===== config.mk =====
export PLATFORM = ihp-sg13g2
export DESIGN_NAME = adc_pipe_stage_gen_flat
export DESIGN_NICKNAME = d
export VERILOG_FILES = /design/src/rtl/adc_pipe_stage_gen_if.sv /design/src/rtl/adc_pipe_stage_gen.sv /design/src/flat_wrapper.sv
export SDC_FILE = /design/constraint.sdc
export NUM_CORES = 1
export LEC_CHECK = 0
export BUFFER_PORTS_ARGS = -buffer_cell sg13g2_buf_2
export CORE_MARGIN = 25
export CORE_UTILIZATION = 55
export CTS_BUF_LIST = sg13g2_buf_16
export DETAILED_ROUTE_END_ITERATION = 10
export HOLD_SLACK_MARGIN = 0.1
export PLACE_DENSITY = 0.87
export SYNTH_ARGS = -nofsm -noshare
export SYNTH_HDL_FRONTEND = slang
export SYNTH_SLANG_ARGS = --single-unit

===== constraint.sdc =====
create_clock -name clock_i -period 1.4 [get_ports clock_i]
set_input_delay 0 -clock clock_i [delete_from_list [all_inputs] [get_ports clock_i]]
set_output_delay 0 -clock clock_i [all_outputs]
set_load 0.02 [all_outputs]

===== src/rtl/adc_pipe_stage_gen_if.sv =====
// Bundle of sample/offset inputs and per-stage decision outputs of the
// 1.5-bit pipeline stage-code generator.
interface adc_pipe_stage_gen_if #(
    parameter int VIN_W  = 8,
    parameter int OFFS_W = 7
);
    // Sample and comparator-offset side
    logic signed [VIN_W-1:0]  vin_i;
    logic                     vin_valid_i;
    logic signed [OFFS_W-1:0] offs1_i;
    logic signed [OFFS_W-1:0] offs2_i;

    // Stage decision side
    logic [2:0]               d1_o;
    logic                     d1_valid_o;
    logic [2:0]               d2_o;
    logic                     d2_valid_o;
    logic                     d3_o;
    logic                     d3_valid_o;
    logic                     sat_o;

    // Producer of samples / consumer of decisions (test or system side)
    modport master (
        output vin_i, vin_valid_i, offs1_i, offs2_i,
        input  d1_o, d1_valid_o, d2_o, d2_valid_o, d3_o, d3_valid_o, sat_o
    );

    // The stage-code generator itself
    modport slave (
        input  vin_i, vin_valid_i, offs1_i, offs2_i,
        output d1_o, d1_valid_o, d2_o, d2_valid_o, d3_o, d3_valid_o, sat_o
    );
endinterface


===== src/rtl/adc_pipe_stage_gen.sv =====
// Stage-code generator for a 3-stage 1.5-bit pipelined ADC model.
// Stages 1 and 2 make a three-way decision, emit a one-hot pin code and pass
// a saturated residue on; stage 3 is a single comparator on residue 2.
// With ALIGNED=1 the stage-1/2 codes are delayed so all three decisions for a
// sample leave in the same cycle.
module adc_pipe_stage_gen #(
    parameter int VIN_W   = 8,
    parameter int OFFS_W  = 7,
    parameter int ALIGNED = 0
) (
    input  logic                 clock_i,
    input  logic                 reset_i,
    adc_pipe_stage_gen_if.slave  bus
);
    // Residue arithmetic is done two bits wider than the sample so that
    // 2x +/- Vref cannot wrap before saturation.
    localparam int RW = VIN_W + 2;

    localparam logic signed [RW-1:0] VREF_W = RW'(1 << (VIN_W - 1));
    localparam logic signed [RW-1:0] THR_W  = RW'(1 << (VIN_W - 3));
    localparam logic signed [RW-1:0] VMAX   = RW'((1 << (VIN_W - 1)) - 1);
    localparam logic signed [RW-1:0] VMIN   = RW'(-(1 << (VIN_W - 1)));

    localparam logic [2:0] CODE_NONE = 3'b000;
    localparam logic [2:0] CODE_NEG  = 3'b010;
    localparam logic [2:0] CODE_ZERO = 3'b100;
    localparam logic [2:0] CODE_POS  = 3'b001;

    // Per-stage registered results, indexed by stage (0 = stage 1)
    logic [1:0][VIN_W-1:0] res_w;
    logic [1:0][2:0]       code_w;
    logic [1:0]            sat_w;
    logic [1:0]            vld_w;

    genvar gi;
    generate
        for (gi = 0; gi < 2; gi++) begin : g_stage
            logic signed [VIN_W-1:0]  x_in;
            logic signed [OFFS_W-1:0] offs_in;
            logic                     vld_in;
            logic                     sat_in;

            logic signed [RW-1:0]     x_ext;
            logic signed [RW-1:0]     o_ext;
            logic signed [RW-1:0]     thr_hi;
            logic signed [RW-1:0]     thr_lo;
            logic signed [RW-1:0]     res_full;

            logic [2:0]               code_d;
            logic signed [VIN_W-1:0]  res_d;
            logic                     sat_d;

            logic [2:0]               code_q;
            logic signed [VIN_W-1:0]  res_q;
            logic                     sat_q;
            logic                     vld_q;

            // Stage 1 works on the raw sample, stage 2 on the stage-1 residue;
            // each stage's offset is taken on the edge its input is taken.
            if (gi == 0) begin : g_first
                assign x_in    = bus.vin_i;
                assign offs_in = bus.offs1_i;
                assign vld_in  = bus.vin_valid_i;
                assign sat_in  = 1'b0;
            end else begin : g_next
                assign x_in    = res_w[gi-1];
                assign offs_in = bus.offs2_i;
                assign vld_in  = vld_w[gi-1];
                assign sat_in  = sat_w[gi-1];
            end

            // Sub-ADC decision and saturated residue for this stage
            always_comb begin
                x_ext    = RW'(x_in);
                o_ext    = RW'(offs_in);
                thr_hi   = THR_W + o_ext;
                thr_lo   = o_ext - THR_W;
                code_d   = CODE_ZERO;
                res_full = x_ext + x_ext;
                if (x_ext >= thr_hi) begin
                    code_d   = CODE_POS;
                    res_full = x_ext + x_ext - VREF_W;
                end else if (x_ext < thr_lo) begin
                    code_d   = CODE_NEG;
                    res_full = x_ext + x_ext + VREF_W;
                end
                res_d = res_full[VIN_W-1:0];
                sat_d = sat_in;
                if (res_full > VMAX) begin
                    res_d = VMAX[VIN_W-1:0];
                    sat_d = 1'b1;
                end else if (res_full < VMIN) begin
                    res_d = VMIN[VIN_W-1:0];
                    sat_d = 1'b1;
                end
            end

            // Stage register: valid follows every cycle, data only loads on a
            // valid sample so bubbles leave the last decision visible.
            always_ff @(posedge clock_i or negedge reset_i) begin
                if (!reset_i) begin
                    vld_q  <= 1'b0;
                    code_q <= CODE_NONE;
                    res_q  <= '0;
                    sat_q  <= 1'b0;
                end else begin
                    vld_q <= vld_in;
                    if (vld_in) begin
                        code_q <= code_d;
                        res_q  <= res_d;
                        sat_q  <= sat_d;
                    end
                end
            end

            assign res_w[gi]  = res_q;
            assign code_w[gi] = code_q;
            assign sat_w[gi]  = sat_q;
            assign vld_w[gi]  = vld_q;
        end
    endgenerate

    // Stage 3: final comparator bit and the sample's accumulated saturation
    logic d3_q;
    logic sat3_q;
    logic vld3_q;

    // Comparator on residue 2 (>= 0 is just the sign bit clear)
    always_ff @(posedge clock_i or negedge reset_i) begin
        if (!reset_i) begin
            vld3_q <= 1'b0;
            d3_q   <= 1'b0;
            sat3_q <= 1'b0;
        end else begin
            vld3_q <= vld_w[1];
            if (vld_w[1]) begin
                d3_q   <= ~res_w[1][VIN_W-1];
                sat3_q <= sat_w[1];
            end
        end
    end

    assign bus.d3_o       = d3_q;
    assign bus.d3_valid_o = vld3_q;
    assign bus.sat_o      = sat3_q;

    generate
        if (ALIGNED != 0) begin : g_aligned
            logic [2:0] d1_a_q;
            logic [2:0] d1_b_q;
            logic       v1_a_q;
            logic       v1_b_q;
            logic [2:0] d2_a_q;
            logic       v2_a_q;

            // Delay stage-1 codes by two and stage-2 codes by one cycle so
            // they line up with the stage-3 bit of the same sample.
            always_ff @(posedge clock_i or negedge reset_i) begin
                if (!reset_i) begin
                    v1_a_q <= 1'b0;
                    v1_b_q <= 1'b0;
                    v2_a_q <= 1'b0;
                    d1_a_q <= CODE_NONE;
                    d1_b_q <= CODE_NONE;
                    d2_a_q <= CODE_NONE;
                end else begin
                    v1_a_q <= vld_w[0];
                    v1_b_q <= v1_a_q;
                    v2_a_q <= vld_w[1];
                    if (vld_w[0]) begin
                        d1_a_q <= code_w[0];
                    end
                    if (v1_a_q) begin
                        d1_b_q <= d1_a_q;
                    end
                    if (vld_w[1]) begin
                        d2_a_q <= code_w[1];
                    end
                end
            end

            assign bus.d1_o       = d1_b_q;
            assign bus.d1_valid_o = v1_b_q;
            assign bus.d2_o       = d2_a_q;
            assign bus.d2_valid_o = v2_a_q;
        end else begin : g_skewed
            assign bus.d1_o       = code_w[0];
            assign bus.d1_valid_o = vld_w[0];
            assign bus.d2_o       = code_w[1];
            assign bus.d2_valid_o = vld_w[1];
        end
    endgenerate
endmodule


===== src/flat_wrapper.sv =====
// flat-port wrapper written by rule: the top's interface ports become plain ports
module adc_pipe_stage_gen_flat 
#(
    parameter int VIN_W   = 8,
    parameter int OFFS_W  = 7,
    parameter int ALIGNED = 0
)
  (clock_i, reset_i, bus_vin_i, bus_vin_valid_i, bus_offs1_i, bus_offs2_i, bus_d1_o, bus_d1_valid_o, bus_d2_o, bus_d2_valid_o, bus_d3_o, bus_d3_valid_o, bus_sat_o);
  adc_pipe_stage_gen_if #(.VIN_W(VIN_W), .OFFS_W(OFFS_W)) bus_i ();
  input  logic clock_i;
  input  logic reset_i;
  input wire logic [$bits(bus_i.vin_i)-1:0] bus_vin_i;
  input wire logic [$bits(bus_i.vin_valid_i)-1:0] bus_vin_valid_i;
  input wire logic [$bits(bus_i.offs1_i)-1:0] bus_offs1_i;
  input wire logic [$bits(bus_i.offs2_i)-1:0] bus_offs2_i;
  output wire logic [$bits(bus_i.d1_o)-1:0] bus_d1_o;
  output wire logic [$bits(bus_i.d1_valid_o)-1:0] bus_d1_valid_o;
  output wire logic [$bits(bus_i.d2_o)-1:0] bus_d2_o;
  output wire logic [$bits(bus_i.d2_valid_o)-1:0] bus_d2_valid_o;
  output wire logic [$bits(bus_i.d3_o)-1:0] bus_d3_o;
  output wire logic [$bits(bus_i.d3_valid_o)-1:0] bus_d3_valid_o;
  output wire logic [$bits(bus_i.sat_o)-1:0] bus_sat_o;
  assign bus_i.vin_i = bus_vin_i;
  assign bus_i.vin_valid_i = bus_vin_valid_i;
  assign bus_i.offs1_i = bus_offs1_i;
  assign bus_i.offs2_i = bus_offs2_i;
  assign bus_d1_o = bus_i.d1_o;
  assign bus_d1_valid_o = bus_i.d1_valid_o;
  assign bus_d2_o = bus_i.d2_o;
  assign bus_d2_valid_o = bus_i.d2_valid_o;
  assign bus_d3_o = bus_i.d3_o;
  assign bus_d3_valid_o = bus_i.d3_valid_o;
  assign bus_sat_o = bus_i.sat_o;
  adc_pipe_stage_gen #(.VIN_W(VIN_W), .OFFS_W(OFFS_W), .ALIGNED(ALIGNED)) u_core (.clock_i(clock_i), .reset_i(reset_i), .bus(bus_i));
endmodule

==> metrics.txt, run 1 <==
grt ovf 0; first-pass iteration count of the detailed router 4; Stages on worst setup path 7; Hold Path Class in -> reg; Tcrit/Tclk final 86.13%; placed cell count 228; worst r2r src u_core.g_stage[0].res_q[0]$_DFFE_PN0P_; Slew Viols, Final 0; RSZ-0062 raised after global routing no; Yosys reg bits 22; Worst EP required 1400 ps; share of layout cells above drive strength 1 18.99%; CP Launch Type flip-flop; # Post-CTS Setup Buffers 0; Worst Skew 0.9452 ps; Die ar. 0.01436 mm²; Post-Syn Nets 215; P_leak 111.1 nW; vias in the first global route 1435; TAP cells 0; worst skew pair latency 130 ps; PostCTS Resize Cnt 0; commonest register cell after synthesis dfrbpq_1; Clock power frac 35.1%; power density cells 615.7 mW/mm²; Peak VDD IR around 23 mV; Non-Filler Instances 237; CTS Hold Bufs 2; die span in x 119.8 µm; pins over their fanout limit 0; hold path start bus_vin_i[6]; Port Buffers 35; leading area contributor after synthesis dfrbpq_1; Max Clk Rate 0.8294 GHz; worst path bufs/invs 0; Reg power frac 48.5%; Metal4 wire len 139 µm; post-route DRC violation count 0; Setup-failing EPs final 0; status finished clean; setup tns final 0 ps; top cell type's share of synthesized area 40.19%; Num CTS Buffers 5; Syn. warnings 1; area growth from synthesis to layout 22.12%; Clock Pin Slew Worst Setup and Hold Paths approximately 20 ps; Iteration-0 DRC Markers 115; IO Pins 36; total vias in the final route 1444; Comb pwr share between 10% and 20%; worst rel slew slack 90.74%; CP Capture Type flip-flop; post-synthesis instance total 190; fin nets between 200 and 300; Final GP Congestion 0.5348; largest net degree at the start of global routing 9; DIE HEIGHT 119.8 µm; CTS tree done; row count 18; Yosys cell types 29; Critical Path, Cell by Cell nand2b_1 > o21ai_1 > a221oi_1 > or2_1 > nor4_1 > a21oi_1 > a22oi_1; global-route wire length before repair 8366 µm; worst-case clock buffer depth 2; Synth top cells by count dfrbpq_1 (22), o21ai_1 (22), a21oi_1 (21); Routed Antenna Nets 0; Root Driver buf_16; placed cell areas 0.003005 mm²; Final min period 1206 ps; Max FO, Critical Path 7; Initial Util 57.02%; routed len/inst between 20 and 25 µm; flop-to-flop setup slack 190 ps; CTS HTree Levels 2; core area 0.004703 mm²; gr usage total 5.110%; ANT cells 0; Internal between 1.5 and 2 mW; Top delay family on crit path simple AND/OR/NAND/NOR gates; DP HPWL 4049 µm; Clock Sinks 22; post-synthesis average cell area 14.11 µm²; register area share after synthesis 40.19%; Switching Fraction 19.76%; WP data arrival between 1000 and 1500 ps; critical path type reg -> reg; Worst Setup SP u_core.g_stage[0].res_q[0]$_DFFE_PN0P_; Fin. Hold Viols 0; total design power 2.016 mW; Via density 6.093; Metal2 Wirelength 2637 µm; Worst Tran Pin Value 232.3 ps; CP max-delay cell nor4_1; largest cells by area after synthesis dfrbpq_1 (40%), o21ai_1 (7.4%), a21oi_1 (7.1%); routed wl Metal3 roughly 2300 µm; initial antenna violation count 0; final WL 5031 µm; Sw Pwr 398.4 µW; Post-Synthesis Cell Area 0.002682 mm²; Final Instance Area between 0.003 and 0.004 mm²; Setup crit end u_core.g_stage[1].sat_q$_DFFE_PN0P_; CP peak stage delay 210 ps; max cap viols 0; fin util 69.64%; R2R Path End u_core.g_stage[1].sat_q$_DFFE_PN0P_; R2R depth 7
==> flip-flops by register name (all words and copies together), names as in the netlist <==
register               flops
u_core.g_stage.res_q       9
u_core.bus.d1_o            3
u_core.bus.d2_o            3
u_core.g_stage.sat_q       2
u_core.bus.d1_valid_o      1
u_core.bus.d2_valid_o      1
u_core.bus.d3_o            1
u_core.bus.d3_valid_o      1
u_core.bus.sat_o           1
==> layout by cell type (no fill, tap or decap), types with 5 or more instances in the layout <==
| master | Yosys | routed |
|---|---|---|
| nor3_1 | 6 | 6 |
| o21ai_1 | 22 | 22 |
| a221oi_1 | 6 | 6 |
| buf_2 | 0 | 35 |
| a21oi_1 | 21 | 21 |
| mux2_1 | 8 | 8 |
| buf_16 | 0 | 5 |
| nand2b_1 | 7 | 7 |
| nor2b_1 | 11 | 11 |
| nand2_1 | 10 | 10 |
| inv_1 | 19 | 21 |
| a21o_1 | 7 | 7 |
| buf_1 | 8 | 12 |
| a22oi_1 | 8 | 8 |
| dfrbpq_1 | 22 | 22 |
| nor2_1 | 15 | 15 |
==> cells by family (layout without fill, tap and decap cells) <==
| logic type | count (synthesis) | in the layout | share of synthesized area (%) |
|---|---|---|---|
| multiplexers | 9 | 9 | 6.158 |
| AND/OR/NAND/NOR | 63 | 63 | 20.50 |
| XOR/XNOR | 2 | 2 | 1.083 |
| buffers and inverters | 29 | 76 | 7.173 |
| AO/OA/AOI/OAI | 65 | 65 | 24.89 |
| flip-flops | 22 | 22 | 40.19 |
==> worst min-delay path by stage <==
stage                                            to  slack, ps  cells after the start
global placement    u_core.bus.d1_valid_o$_DFF_PN0_        120                      1
global route         u_core.bus.d1_o[1]$_DFFE_PN0P_        170                      4
finish               u_core.bus.d1_o[1]$_DFFE_PN0P_        160                      4
detailed placement  u_core.bus.d1_valid_o$_DFF_PN0_        120                      1
floorplan           u_core.bus.d1_valid_o$_DFF_PN0_         30                      0
CTS                  u_core.bus.d2_o[2]$_DFFE_PN0P_        150                      4
==> tightest hold or removal path: cells and delay by family <==
| family | cells | cell delay [ps] |
|---|---|---|
| buf+inv | 1 | 90 |
| compound gates | 2 | 120 |
| simple gates | 1 | 40 |
==> power groups by stage <==
stage,clock (mW),sequential (mW),combinational (mW)
5_1_grt,0.741,0.987,0.372
2_1_floorplan,0,0.999,0.197
4_1_cts,0.717,0.980,0.333
3_5_place_dp,0,0.984,0.327
3_3_place_gp,0,0.981,0.324
6_report,0.707,0.978,0.331
==> layout make-up <==
cell class | instances | area [µm²]
inverters | 20 | 110.7
repair buffers | 49 | 437.3
clock buffers | 5 | 226.8
multi-input cells | 139 | 1412
clock inverters | 2 | 10.89
flip-flops and latches | 22 | 1078
fillers | 231 | 1428
==> layer usage <==
metal	GRT usage, %	part of all wire (%)
Metal5	0	0
Metal4	0	2.8
Metal3	7.949	45
Metal2	13.11	52
==> through the flow <==
stage | worst slack (ps) | hold slack, ps
2_1_floorplan | 301.0 | 32.23
3_3_place_gp | 219.3 | 118.5
3_5_place_dp | 204.2 | 118.1
4_1_cts | 197.9 | 151.8
5_1_grt | 58.67 | 173.3
6_report | 194.2 | 156.5
Power figures use the tool's default switching activity.
==> run 2, diff against run 1 <==
Settings changed: BUFFER_PORTS_ARGS -buffer_cell sg13g2_buf_2 to not set, CTS_CLUSTER_DIAMETER set to 50, DONT_BUFFER_PORTS set to 1, PLACE_DENSITY 0.87 to 0.78.
==> metrics.txt, run 2 (synthesis results as in run 1) <==
row count 18 (unchanged); CP max-delay cell dlygate4sd3_1; most frequent cells in the layout o21ai_1 (22), dfrbpq_1 (22), inv_1 (21), a21oi_1 (21), nor2_1 (15); Port Buffers 0 (-100%); Max Clk Rate 0.7518 GHz (-9.3%); Worst EP required 1410 ps (about the same); Critical Path, Cell by Cell nor2b_2 > a221oi_1 > a221oi_1 > nor2_2 > mux2_2 > a22oi_1 > dlygate4sd3_1 > a21oi_1; Iteration-0 DRC Markers 152 (+32%); post-route DRC violation count 0 (unchanged); PnR worst setup slack 69.93 ps (-124.3 ps); pins over their fanout limit 0 (unchanged); share of layout cells above drive strength 1 4.695% (-14 points); Slew Viols, Final 0 (unchanged); Peak VDD IR 2.503 mV (-89%); power density cells 634.5 mW/mm² (+3.1%); Hold Path Class in -> reg; final WL 5339 µm (+6.1%); Root Driver buf_16; ANT cells 0 (unchanged); total vias in the final route 1411 (-2.3%); Fin. Hold Viols 0 (unchanged); worst rel slew slack 91.13% (+0.39 points); Routed Antenna Nets 0 (unchanged); Clock Sinks 22 (unchanged); max cap viols 0 (unchanged); PostCTS Resize Cnt 0 (unchanged); grt ovf 0 (unchanged); TAP cells 0 (unchanged); critical path type in -> reg; IO Pins 36 (unchanged); Setup-failing EPs final 0 (unchanged); Final Instance Area 0.003119 mm² (-4.8%); vias in the first global route 1322 (-7.9%); Via density 6.624 (+8.7%); Max FO, Critical Path 6 (-1); largest net degree at the start of global routing 23 (+14); Top reg by flops u_core.g_stage.res_q; area growth from synthesis to layout 16.31%; CP peak stage delay 380 ps (+170 ps); Final min period 1330 ps (+124.3 ps); Initial Util 57.02% (unchanged); first-pass iteration count of the detailed router 4 (unchanged); Worst Tran Pin Value 222.4 ps (-9.890 ps); DP HPWL 3959 µm (-2.2%); status finished clean; DIE HEIGHT 119.8 µm (unchanged); CTS HTree Levels 2 (unchanged); fin nets 238 (-9.2%); Final GP Congestion 0.5221 (-2.4%); worst skew pair latency 130 ps (about the same); Num CTS Buffers 5 (unchanged); dpl ws 192.6 ps (-11.63 ps); worst-case clock buffer depth 2 (unchanged); CP Launch Type input pin; P_leak 120.0 nW (+8.0%); most frequent cell on the critical path a221oi_1; Die ar. 0.01436 mm² (unchanged); CTS tree done; max reg flops 9 (unchanged); CP Capture Type flip-flop; WP data arrival 1340 ps (+130 ps); placed cell areas 0.002629 mm² (-12%); routed len/inst 25.07 µm (+18%); Tcrit/Tclk final 95.01% (+8.9 points); Clock Pin Slew Worst Setup and Hold Paths 20 ps (about the same); core area 0.004703 mm² (unchanged); gr usage total 5.196% (+0.086 points); Filler cells 241 (+4.3%); placed cell count 185 (-19%); global-route wire length before repair 8388 µm (+0.26%); Worst Skew 1.290 ps (+0.3449 ps); die span in x 119.8 µm (unchanged); initial antenna violation count 0 (unchanged); Non-Filler Instances 213 (-10%)
==> run 2: worst paths after layout <==
path	depth (start not counted)	start	slack, ps	end
max	8	bus_offs1_i[0]	70	u_core.bus.d1_o[2]$_DFFE_PN0P_
min	2	bus_vin_i[6]	100	u_core.g_stage[0].res_q[7]$_DFFE_PN0P_
min in group asynchronous	2	reset_i	460	u_core.bus.d2_o[1]$_DFFE_PN0P_
min reg2reg	0	u_core.bus.d1_valid_o$_DFF_PN0_	220	u_core.bus.d2_valid_o$_DFF_PN0_
max in group asynchronous	3	reset_i	650	u_core.bus.d2_o[2]$_DFFE_PN0P_
max reg2reg	7	u_core.g_stage[0].res_q[0]$_DFFE_PN0P_	230	u_core.g_stage[1].sat_q$_DFFE_PN0P_
==> run 2: cell type report <==
type,instances,area (µm²),area share [%]
repair buffers,25,281.2,9.017
multi-input cells,139,1412,45.26
clock buffers,5,226.8,7.272
inverters,20,110.7,3.549
flip-flops and latches,22,1078,34.55
clock inverters,2,10.89,0.3490
==> run 2: where the power goes <==
group	internal, mW	switching, mW
clock network	0.523	0.181
logic	0.130	0.137
registers	0.944	0.0637
total	1.60	0.381
==> run 2: repair_timing <==
action,CTS,global route
hold buffers,11,0
endpoints found under the setup margin,0,1
setup buffers,0,4
endpoints found under the hold margin,39,0
==> run 2: metal layers <==
metal | global-route usage [%] | up-vias | wire [µm]
Metal4 | 0.1659 | 0 | 346
Metal5 | 0 | - | 0
Metal3 | 7.469 | 67 | 2287
Metal1 | - | 727 | -
Metal2 | 13.97 | 617 | 2705
==> run 2: critical path: cells and delay by family <==
kind | cells | cell delay [ps]
AO/OA/AOI/OAI | 4 | 500
buffers and inverters | 1 | 380
multiplexers | 1 | 210
AND/OR/NAND/NOR | 2 | 240
==> run 2: stage by stage <==
| stage | TNS (ps) | util (%) | total power [mW] | hold slack [ps] |
|---|---|---|---|---|
| 6_report | 0 | 66.32 | 1.979 | 103.8 |
| 5_1_grt | -3.629 | 66.32 | 2.059 | 109.1 |
| 4_1_cts | 0 | 64.78 | 1.983 | 100.2 |
| 3_5_place_dp | 0 | 55.90 | 1.235 | 39.99 |
| 3_3_place_gp | 0 | 55.90 | 1.224 | 40.25 |
| 2_1_floorplan | 0 | - | 1.196 | 32.23 |
==> run 3, diff against run 2 <==
--- a/config.mk
+++ b/config.mk
@@ -15,2 +15,3 @@
 export PLACE_DENSITY = 0.78
+export SLEW_MARGIN = 20
 export SYNTH_ARGS = -nofsm -noshare
==> constraint.sdc (replaced) <==
create_clock -name clock_i -period 1.4 [get_ports clock_i]
set_input_delay 0.14 -clock clock_i [delete_from_list [all_inputs] [get_ports clock_i]]
set_output_delay 0.14 -clock clock_i [all_outputs]
set_load 0.02 [all_outputs]
==> metrics.txt, run 3 (synthesis results as in run 1) <==
max cap viols 0 (unchanged); initial antenna violation count 0 (unchanged); Initial Util 57.02% (unchanged); first-pass iteration count of the detailed router 4 (unchanged); TAP cells 0 (unchanged); Peak VDD IR 4.034 mV (+61%); ANT cells 0 (unchanged); WP data arrival 1170 ps (-170 ps); Top reg by flops u_core.g_stage.res_q; Via density 6.896 (+4.1%); critical path type reg -> reg; Worst Setup SP u_core.g_stage[0].res_q[0]$_DFFE_PN0P_; total vias in the final route 1331 (-5.7%); dpl ws 116.2 ps (-76.45 ps); fin util 61.30% (-5.0 points); Max Clk Rate 0.8548 GHz (+14%); gr usage total 5.139% (-0.058 points); global-route wire length before repair 8179 µm (-2.5%); Worst Tran Pin Value 224.0 ps (+1.578 ps); fin nets 218 (-8.4%); CP Capture Type flip-flop; PnR worst setup slack 230.1 ps (+160.2 ps); Port Buffers 0 (unchanged); Tcrit/Tclk final 83.56% (-11 points); power density cells 674.2 mW/mm² (+6.2%); worst-case clock buffer depth 2 (unchanged); Final GP Congestion 0.5206 (-0.29%); Die ar. 0.01436 mm² (unchanged); worst path bufs/invs 0 (-1); Metal2 Wirelength 2545 µm (-5.9%); Num CTS Buffers 5 (unchanged); row count 18 (unchanged); Hold Slack 102.9 ps (-0.9440 ps); placed cell areas 0.002629 mm² (unchanged); Routed Antenna Nets 0 (unchanged); setup tns final 0 ps (unchanged); share of layout cells above drive strength 1 5.181% (+0.49 points); area growth from synthesis to layout 7.510%; Fin. Hold Viols 0 (unchanged); Root Driver buf_16; # Post-CTS Setup Buffers 0 (unchanged); CP peak stage delay 210 ps (-170 ps); flop-to-flop setup slack 230 ps (about the same); Worst Skew 2.750 ps (+1.460 ps); Slew Viols, Final 0 (unchanged); CTS HTree Levels 2 (unchanged); post-route DRC violation count 0 (unchanged); DP HPWL 3924 µm (-0.89%); placed cell count 185 (unchanged); final WL 4916 µm (-7.9%); R2R depth 7 (unchanged); Setup-failing EPs final 0 (unchanged); routed len/inst 25.47 µm (+1.6%); worst skew pair latency 130 ps (about the same); die span in x 119.8 µm (unchanged); Critical Path, Cell by Cell nand2b_1 > o21ai_1 > a221oi_1 > or2_1 > and4_1 > a21oi_1 > a22oi_1; Final min period 1170 ps (-160.2 ps); routed wl Metal3 2124 µm (-7.1%); largest net degree at the start of global routing 23 (unchanged); IO Pins 36 (unchanged); grt ovf 0 (unchanged); PostCTS Resize Cnt 0 (unchanged); Metal4 wire len 241 µm (-30%); status finished clean; Worst EP required 1400 ps (about the same); total design power 1.944 mW (-1.8%); CP max-delay cell and4_1; CTS Hold Bufs 1 (-10); Clock Sinks 22 (unchanged); vias in the first global route 1277 (-3.4%); P_leak 130.3 nW (+8.6%); core area 0.004703 mm² (unchanged); Max FO, Critical Path 7 (+1); R2R Path End u_core.g_stage[1].sat_q$_DFFE_PN0P_; worst rel slew slack 91.07% (about the same); worst r2r src u_core.g_stage[0].res_q[0]$_DFFE_PN0P_; pins over their fanout limit 0 (unchanged); Final Instance Area 0.002883 mm² (-7.6%); CP Launch Type flip-flop; CTS tree done; max reg flops 9 (unchanged); Hold Path Class in -> async; Iteration-0 DRC Markers 178 (+17%); Clock Pin Slew Worst Setup and Hold Paths 20 ps (about the same); DIE HEIGHT 119.8 µm (unchanged); Top delay family on crit path simple AND/OR/NAND/NOR gates; most frequent cells in the layout o21ai_1 (22), dfrbpq_1 (22), inv_1 (21), a21oi_1 (21), nor2_1 (15); Non-Filler Instances 193 (-9.4%); RSZ-0062 raised after global routing no
-- run 3: cell types whose count changed in the layout (fill, tap and decap cells not counted) --
cell / change
dlygate4sd3_1: -10
buf_1: -10
-- run 3: final cells by class --
class / instances / area, µm²
Fill cell: 259 / 1820
Multi-Input combinational cell: 139 / 1412
Sequential cell: 22 / 1078
Clock buffer: 5 / 226.8
Inverter: 20 / 110.7
Timing Repair Buffer: 5 / 45.36
Clock inverter: 2 / 10.89
-- run 3: metal layers --
layer | vias to the layer above | share of wire (%) | GRT usage, %
Metal1 | 684 | - | -
Metal2 | 600 | 52 | 13.60
Metal3 | 45 | 43 | 7.520
Metal4 | 2 | 4.9 | 0.1991
Metal5 | - | 0.081 | 0
-- run 3: power breakdown --
part	internal [mW]	switching, mW
clock	0.523	0.187
sequential	0.945	0.0631
combinational	0.107	0.118
-- run 3: how the worst max path moves through the flow --
stage / endpoint / slack (ps) / cells after the start
6_report: u_core.g_stage[1].sat_q$_DFFE_PN0P_ / 230 / 7
3_5_place_dp: u_core.g_stage[0].res_q[3]$_DFFE_PN0P_ / 120 / 7
5_1_grt: u_core.g_stage[0].res_q[3]$_DFFE_PN0P_ / 110 / 7
4_1_cts: u_core.g_stage[1].sat_q$_DFFE_PN0P_ / 240 / 6
3_3_place_gp: u_core.g_stage[0].res_q[2]$_DFFE_PN0P_ / 170 / 7
2_1_floorplan: u_core.g_stage[0].res_q[1]$_DFFE_PN0P_ / 230 / 8
-- run 3: worst register-to-register path, stage delays in order (launching register included) --
cell and delay (ps):
dfrbpq_1 180, nand2b_1 70, o21ai_1 70, a221oi_1 170
or2_1 200, and4_1 210, a21oi_1 70, a22oi_1 80
